## src/rtl/prioritized_arbiter_pkg.sv

```systemverilog
// Shared defaults for the prioritized arbiter and its input queue. Both blocks
// import these values so that their default instances agree.
//   DEFAULT_DATA_WIDTH       width of one data word
//   DEFAULT_NUMBER_OF_INPUTS number of arbitrated channels
//   DEFAULT_QUEUE_DEPTH      entries per channel FIFO (power of two, >= 2)
//   DEFAULT_PRIORITY         channel priority list, highest first
//   ptr_width()              FIFO pointer width for a given depth
package prioritized_arbiter_pkg;

  localparam int DEFAULT_DATA_WIDTH       = 8;
  localparam int DEFAULT_NUMBER_OF_INPUTS = 4;
  localparam int DEFAULT_QUEUE_DEPTH      = 4;

  localparam int DEFAULT_PRIORITY [DEFAULT_NUMBER_OF_INPUTS] = '{3, 1, 2, 0};

  // Pointer width for a FIFO of the given depth. It never returns less than
  // one bit, so that a degenerate depth still elaborates.
  function automatic int ptr_width(input int depth);
    return (depth <= 2) ? 1 : $clog2(depth);
  endfunction

endpackage

```

## src/rtl/prioritized_arbiter_fifo.sv

```systemverilog
// Single-channel synchronous FIFO that feeds one arbiter input.
//   clk, rst     clock and synchronous active-high reset (control state only)
//   push_data    write word
//   push_valid   write request
//   push_ready   space available; low while rst is high
//   pop          consume request (the arbiter grant bit)
//   head         word at the read pointer, forced to zero when empty
//   head_valid   FIFO non-empty
//   pop_err      pulse: pop requested while empty
module prioritized_arbiter_fifo
  import prioritized_arbiter_pkg::*;
#(
  parameter int data_width  = DEFAULT_DATA_WIDTH,
  parameter int queue_depth = DEFAULT_QUEUE_DEPTH
) (
  input  logic                  clk,
  input  logic                  rst,
  input  logic [data_width-1:0] push_data,
  input  logic                  push_valid,
  output logic                  push_ready,
  input  logic                  pop,
  output logic [data_width-1:0] head,
  output logic                  head_valid,
  output logic                  pop_err
);

  localparam int PW = ptr_width(queue_depth);
  localparam logic [PW:0] FULL_COUNT = (PW+1)'(queue_depth);

  logic [data_width-1:0] mem [queue_depth];
  logic [PW-1:0]         wr_ptr;
  logic [PW-1:0]         rd_ptr;
  logic [PW:0]           count;
  logic                  empty;
  logic                  full;
  logic                  do_push;
  logic                  do_pop;

  assign empty = (count == '0);
  assign full  = (count == FULL_COUNT);

  // Readiness uses the registered count only; a same-cycle pop does not make
  // room, so a full FIFO refuses a push even while it is being drained.
  assign push_ready = !rst && !full;
  assign do_push    = push_valid && push_ready;
  assign do_pop     = pop && !empty;
  assign pop_err    = pop && empty;

  assign head_valid = !empty;
  assign head       = empty ? '0 : mem[rd_ptr];

  always_ff @(posedge clk) begin
    if (rst) begin
      wr_ptr <= '0;
      rd_ptr <= '0;
      count  <= '0;
    end else begin
      if (do_push) wr_ptr <= wr_ptr + 1'b1;
      if (do_pop)  rd_ptr <= rd_ptr + 1'b1;
      case ({do_push, do_pop})
        2'b10:   count <= count + 1'b1;
        2'b01:   count <= count - 1'b1;
        default: count <= count;
      endcase
    end
  end

  // Storage is not reset; the head mask hides stale contents.
  always_ff @(posedge clk) begin
    if (do_push) mem[wr_ptr] <= push_data;
  end

endmodule

```

## src/rtl/prioritized_arbiter_input_queue.sv

```systemverilog
// Input buffering stage for the prioritized arbiter: one FIFO per channel,
// popped by the arbiter's grant so producers never see arbitration outcome.
//   clk, rst     clock and synchronous active-high reset
//   in_data      producer write data per channel
//   in_valid     producer write request per channel
//   in_ready     channel can accept a word this cycle (low during rst)
//   data         FIFO head per channel, zero when empty
//   selection    FIFO non-empty per channel
//   grant        bit i consumes the head of channel i this cycle
//   grant_error  sticky flag: a grant hit an empty channel since reset
module prioritized_arbiter_input_queue
  import prioritized_arbiter_pkg::*;
#(
  parameter int data_width       = DEFAULT_DATA_WIDTH,
  parameter int number_of_inputs = DEFAULT_NUMBER_OF_INPUTS,
  parameter int queue_depth      = DEFAULT_QUEUE_DEPTH
) (
  input  logic                                        clk,
  input  logic                                        rst,
  input  logic [number_of_inputs-1:0][data_width-1:0] in_data,
  input  logic [number_of_inputs-1:0]                 in_valid,
  output logic [number_of_inputs-1:0]                 in_ready,
  output logic [number_of_inputs-1:0][data_width-1:0] data,
  output logic [number_of_inputs-1:0]                 selection,
  input  logic [number_of_inputs-1:0]                 grant,
  output logic                                        grant_error
);

  logic [number_of_inputs-1:0] empty_grant;

  for (genvar i = 0; i < number_of_inputs; i++) begin : g_chan
    prioritized_arbiter_fifo #(
      .data_width  (data_width),
      .queue_depth (queue_depth)
    ) u_fifo (
      .clk        (clk),
      .rst        (rst),
      .push_data  (in_data[i]),
      .push_valid (in_valid[i]),
      .push_ready (in_ready[i]),
      .pop        (grant[i]),
      .head       (data[i]),
      .head_valid (selection[i]),
      .pop_err    (empty_grant[i])
    );
  end

  always_ff @(posedge clk) begin
    if (rst)               grant_error <= 1'b0;
    else if (|empty_grant) grant_error <= 1'b1;
  end

endmodule

```

## config.mk

```make
export PLATFORM = ihp-sg13g2
export DESIGN_NAME = prioritized_arbiter_input_queue
export DESIGN_NICKNAME = d
export VERILOG_FILES = /design/src/rtl/prioritized_arbiter_pkg.sv /design/src/rtl/prioritized_arbiter_fifo.sv /design/src/rtl/prioritized_arbiter_input_queue.sv
export SDC_FILE = /design/constraint.sdc
export NUM_CORES = 1
export LEC_CHECK = 0
export BUFFER_PORTS_ARGS = -buffer_cell sg13g2_buf_2
export CORE_ASPECT_RATIO = 2
export CORE_UTILIZATION = 45
export DETAILED_ROUTE_END_ITERATION = 16
export MAX_ROUTING_LAYER = Metal4
export PLACE_DENSITY_LB_ADDON = 0.15
export RECOVER_POWER = 100
export SLEW_MARGIN = 20
export SYNTH_ARGS = -nofsm -noshare
export SYNTH_HDL_FRONTEND = slang
export SYNTH_SLANG_ARGS = --single-unit
```

## constraint.sdc

```tcl
create_clock -name clk -period 2 [get_ports clk]
set_input_delay 0.2 -clock clk [delete_from_list [all_inputs] [get_ports clk]]
set_output_delay 0.2 -clock clk [all_outputs]
set_load 0.02 [all_outputs]
```

==> impl_metrics.env <==
export IMPL_status="finished, violations left"
export IMPL_violations="max-fanout violations"
export IMPL_vias=4807
export IMPL_clock_sinks=165
export IMPL_drv_fanout=1
export IMPL_powerDensity_nw_per_um2=577
export IMPL_timing_fmax_mhz=628
export IMPL_dieArea_um2=47000
export IMPL_num_rows=66
export IMPL_gp_congestion=0.606
export IMPL_avgViaCountPerCell=5.56
export IMPL_cp_arrival_ps=1390
export IMPL_reg2regPathDepth=4
export IMPL_skew_ps=7.18
export IMPL_cts_buffers=49
export IMPL_n_antenna_cell=0
export IMPL_drt_iter0_markers=166
export IMPL_final_min_clock_period_ps=1590
export IMPL_r2r_start="g_chan[0].u_fifo.count[0]$_SDFFE_PP0P_"
export IMPL_synthCells=598
export IMPL_synth_compound_area_share_pct=2.85
export IMPL_p_leak_nw=1010
export IMPL_die_w_um=162
export IMPL_grt_pass1_wl_um=37100
export IMPL_htree_levels=5
export IMPL_synth_yosys_seq_area_share_pct=55.5
export IMPL_hold_viol_final=0
export IMPL_antenna_found_initial=0
export IMPL_synth_area_mux_share_pct=25.3
export IMPL_overflow=0
export IMPL_dpl_hpwl_um=17200
export IMPL_final_period_utilization_pct=79.7
export IMPL_multi_input_area_um2=5560
export IMPL_drive_gt1_share_pct=10.4
export IMPL_clock_latency_ps=370
export IMPL_n_tap_cell=0
export IMPL_setup_tns_final_ps=0
export IMPL_synth_cell_types=32
export IMPL_cp_required_ps=1800
export IMPL_ioPinCount=83
export IMPL_initial_core_util_pct=46.1
export IMPL_synth_warnings=1
export IMPL_wl_um=23400
export IMPL_synth_main_ff_cell="dfrbpq_1"
export IMPL_io_buffers=82
export IMPL_place_area_um2=15900
export IMPL_timing_slew_headroom_pct=67.8
export IMPL_postCtsHoldBufs=0
export IMPL_ir_drop_v=0.00910
export IMPL_synthXorXnorAreaFrac_pct=1.29
export IMPL_syn2layout_area_growth_pct=18.7
export IMPL_worstHoldEndpoint="g_chan[2].u_fifo.mem[3][3]$_DFFE_PP_"
export IMPL_grt_max_degree=17
export IMPL_num_nets_final=903
export IMPL_final_cell_area_um2=17300
export IMPL_min_from="in_data[19]"
export IMPL_cp_end_kind="primary output"
export IMPL_worstHoldPathCells=2
export IMPL_grt_pass1_vias=5357
export IMPL_layout_common_cells="dfrbpq_1, tiehi, mux2_1, buf_1, buf_2"
export IMPL_syn_area_per_cell_um2=24.4
export IMPL_grt_usage_pct=9.53
export IMPL_worstPathMaxFanout=8
export IMPL_core_area_um2=31600
export IMPL_final_seq_area_um2=8080
export IMPL_dr_pass1_iters=4
export IMPL_setup_viol=0
export IMPL_syn_area_um2=14600
export IMPL_clockBufferDepth=3
export IMPL_cts_resized_gates=0
export IMPL_worstMarginPinSlew_ps=806
export IMPL_synth_comb_area_leader="multiplexers"
export IMPL_clk_pin_slew_ps=30
export IMPL_final_max_slew_violation_count=0
export IMPL_drv_cap=0
export IMPL_synth_simple_gate_area_share_pct=9.11
export IMPL_fillers=1661
export IMPL_reg2reg_slack_ps=410
export IMPL_rsz0062_at_grt="false"
export IMPL_ys_seq_elements=165
export IMPL_cts_setup_buffers=0
export IMPL_regToRegEndpoint="g_chan[0].u_fifo.mem[2][1]$_DFFE_PP_"
export IMPL_drcViolationCount=0
export IMPL_ant_nets=0
export IMPL_cts_tree="done"
export IMPL_crit_type="flop to primary output"
export IMPL_hp_class="input port to flop"
export IMPL_wire_per_inst_um=27.1
export IMPL_cp_start_kind="flop"
export IMPL_dieHeight_um=289
export IMPL_cts_root_buf="buf_8"
cells by family after synthesis:
| kind of cell | Yosys count |
|---|---|
| other cells | 1 |
| compound gates | 40 |
| mux | 168 |
| flops | 165 |
| simple gates | 140 |
| buf+inv | 71 |
| xor+xnor | 13 |
flip-flops by register name, indices dropped and copies added, names as in the netlist, named ones only:
register              flops
g_chan.u_fifo.mem       128
g_chan.u_fifo.count      12
g_chan.u_fifo.rd_ptr      8
g_chan.u_fifo.wr_ptr      8
grant_error               1
synthesized netlist by cell type (2+ instances only):
master | number | area [um^2]
xor2_1 | 8 | 116
dfrbpq_1 | 165 | 8080
nor2_2 | 2 | 21.8
and2_1 | 33 | 299
inv_1 | 10 | 54.4
a221oi_1 | 5 | 72.6
a21oi_2 | 4 | 58.1
nor2b_1 | 16 | 145
xnor2_1 | 5 | 72.6
nor2_1 | 28 | 203
a21oi_1 | 23 | 209
nand2_1 | 9 | 65.3
mux4_1 | 32 | 1220
nor4_1 | 4 | 43.5
and4_1 | 4 | 58.1
nor2b_2 | 2 | 25.4
or3_1 | 9 | 114
o21ai_1 | 7 | 63.5
buf_2 | 16 | 145
nor3_2 | 3 | 49.0
nand2b_1 | 10 | 90.7
buf_8 | 13 | 307
mux2_1 | 136 | 2470
nor3_1 | 3 | 27.2
nand3_1 | 8 | 72.6
buf_1 | 15 | 109
buf_4 | 17 | 247
nand3b_1 | 7 | 88.9
metal layers:
| metal | wire length [um] | GRT usage, % | vias to the layer above |
|---|---|---|---|
| Metal1 | - | - | 2640 |
| Metal2 | 13600 | 18.3 | 2144 |
| Metal3 | 9670 | 10.2 | 23 |
| Metal4 | 116 | 0 | 0 |
| Metal5 | 0 | - | - |
final cells by class:
class / instances / share of cell area (%)
sequential: 165 / 46.7
multi-input combinational: 361 / 32.2
clock buffer: 49 / 8.70
tie: 165 / 6.92
timing repair buffer: 109 / 5.00
inverter: 10 / 0.315
clock inverter: 5 / 0.157
power breakdown:
group | internal, mW | total, mW | switching [mW]
Clock | 2.38 | 3.46 | 1.08
Combinational | 0.586 | 0.934 | 0.348
Sequential | 5.32 | 5.58 | 0.257
Total | 8.28 | 9.97 | 1.69
stage by stage:
step	worst slack (ps)	hold WS [ps]	cells	util (%)	power (mW)
CTS	359	13.0	864	55.1	10.1
global route	241	6.55	864	54.7	10.3
global placement	524	308	810	50.3	6.52
floorplan	1010	295	762	-	6.31
finish	406	45.5	864	54.7	9.97
detailed placement	483	309	810	50.3	6.57
worst max-delay path, stage by stage (launching register included):
cell	delay, ps
dfrbpq_1	480
mux4_1	330
and2_1	100
buf_1	120
how the worst max path moves through the flow:
stage	startpoint	to	slack [ps]	cells past startpoint
after floorplan	in_valid[0]	g_chan[0].u_fifo.mem[1][0]$_DFFE_PP_	1010	7
after global placement	rst	g_chan[0].u_fifo.mem[2][7]$_DFFE_PP_	520	6
after detailed placement	rst	g_chan[2].u_fifo.mem[2][3]$_DFFE_PP_	480	6
after CTS	g_chan[1].u_fifo.count[0]$_SDFFE_PP0P_	data[9]	360	5
after global routing	g_chan[1].u_fifo.count[0]$_SDFFE_PP0P_	data[10]	240	5
final	flop	data[26]	410	3
Power figures use the tool's default switching activity.
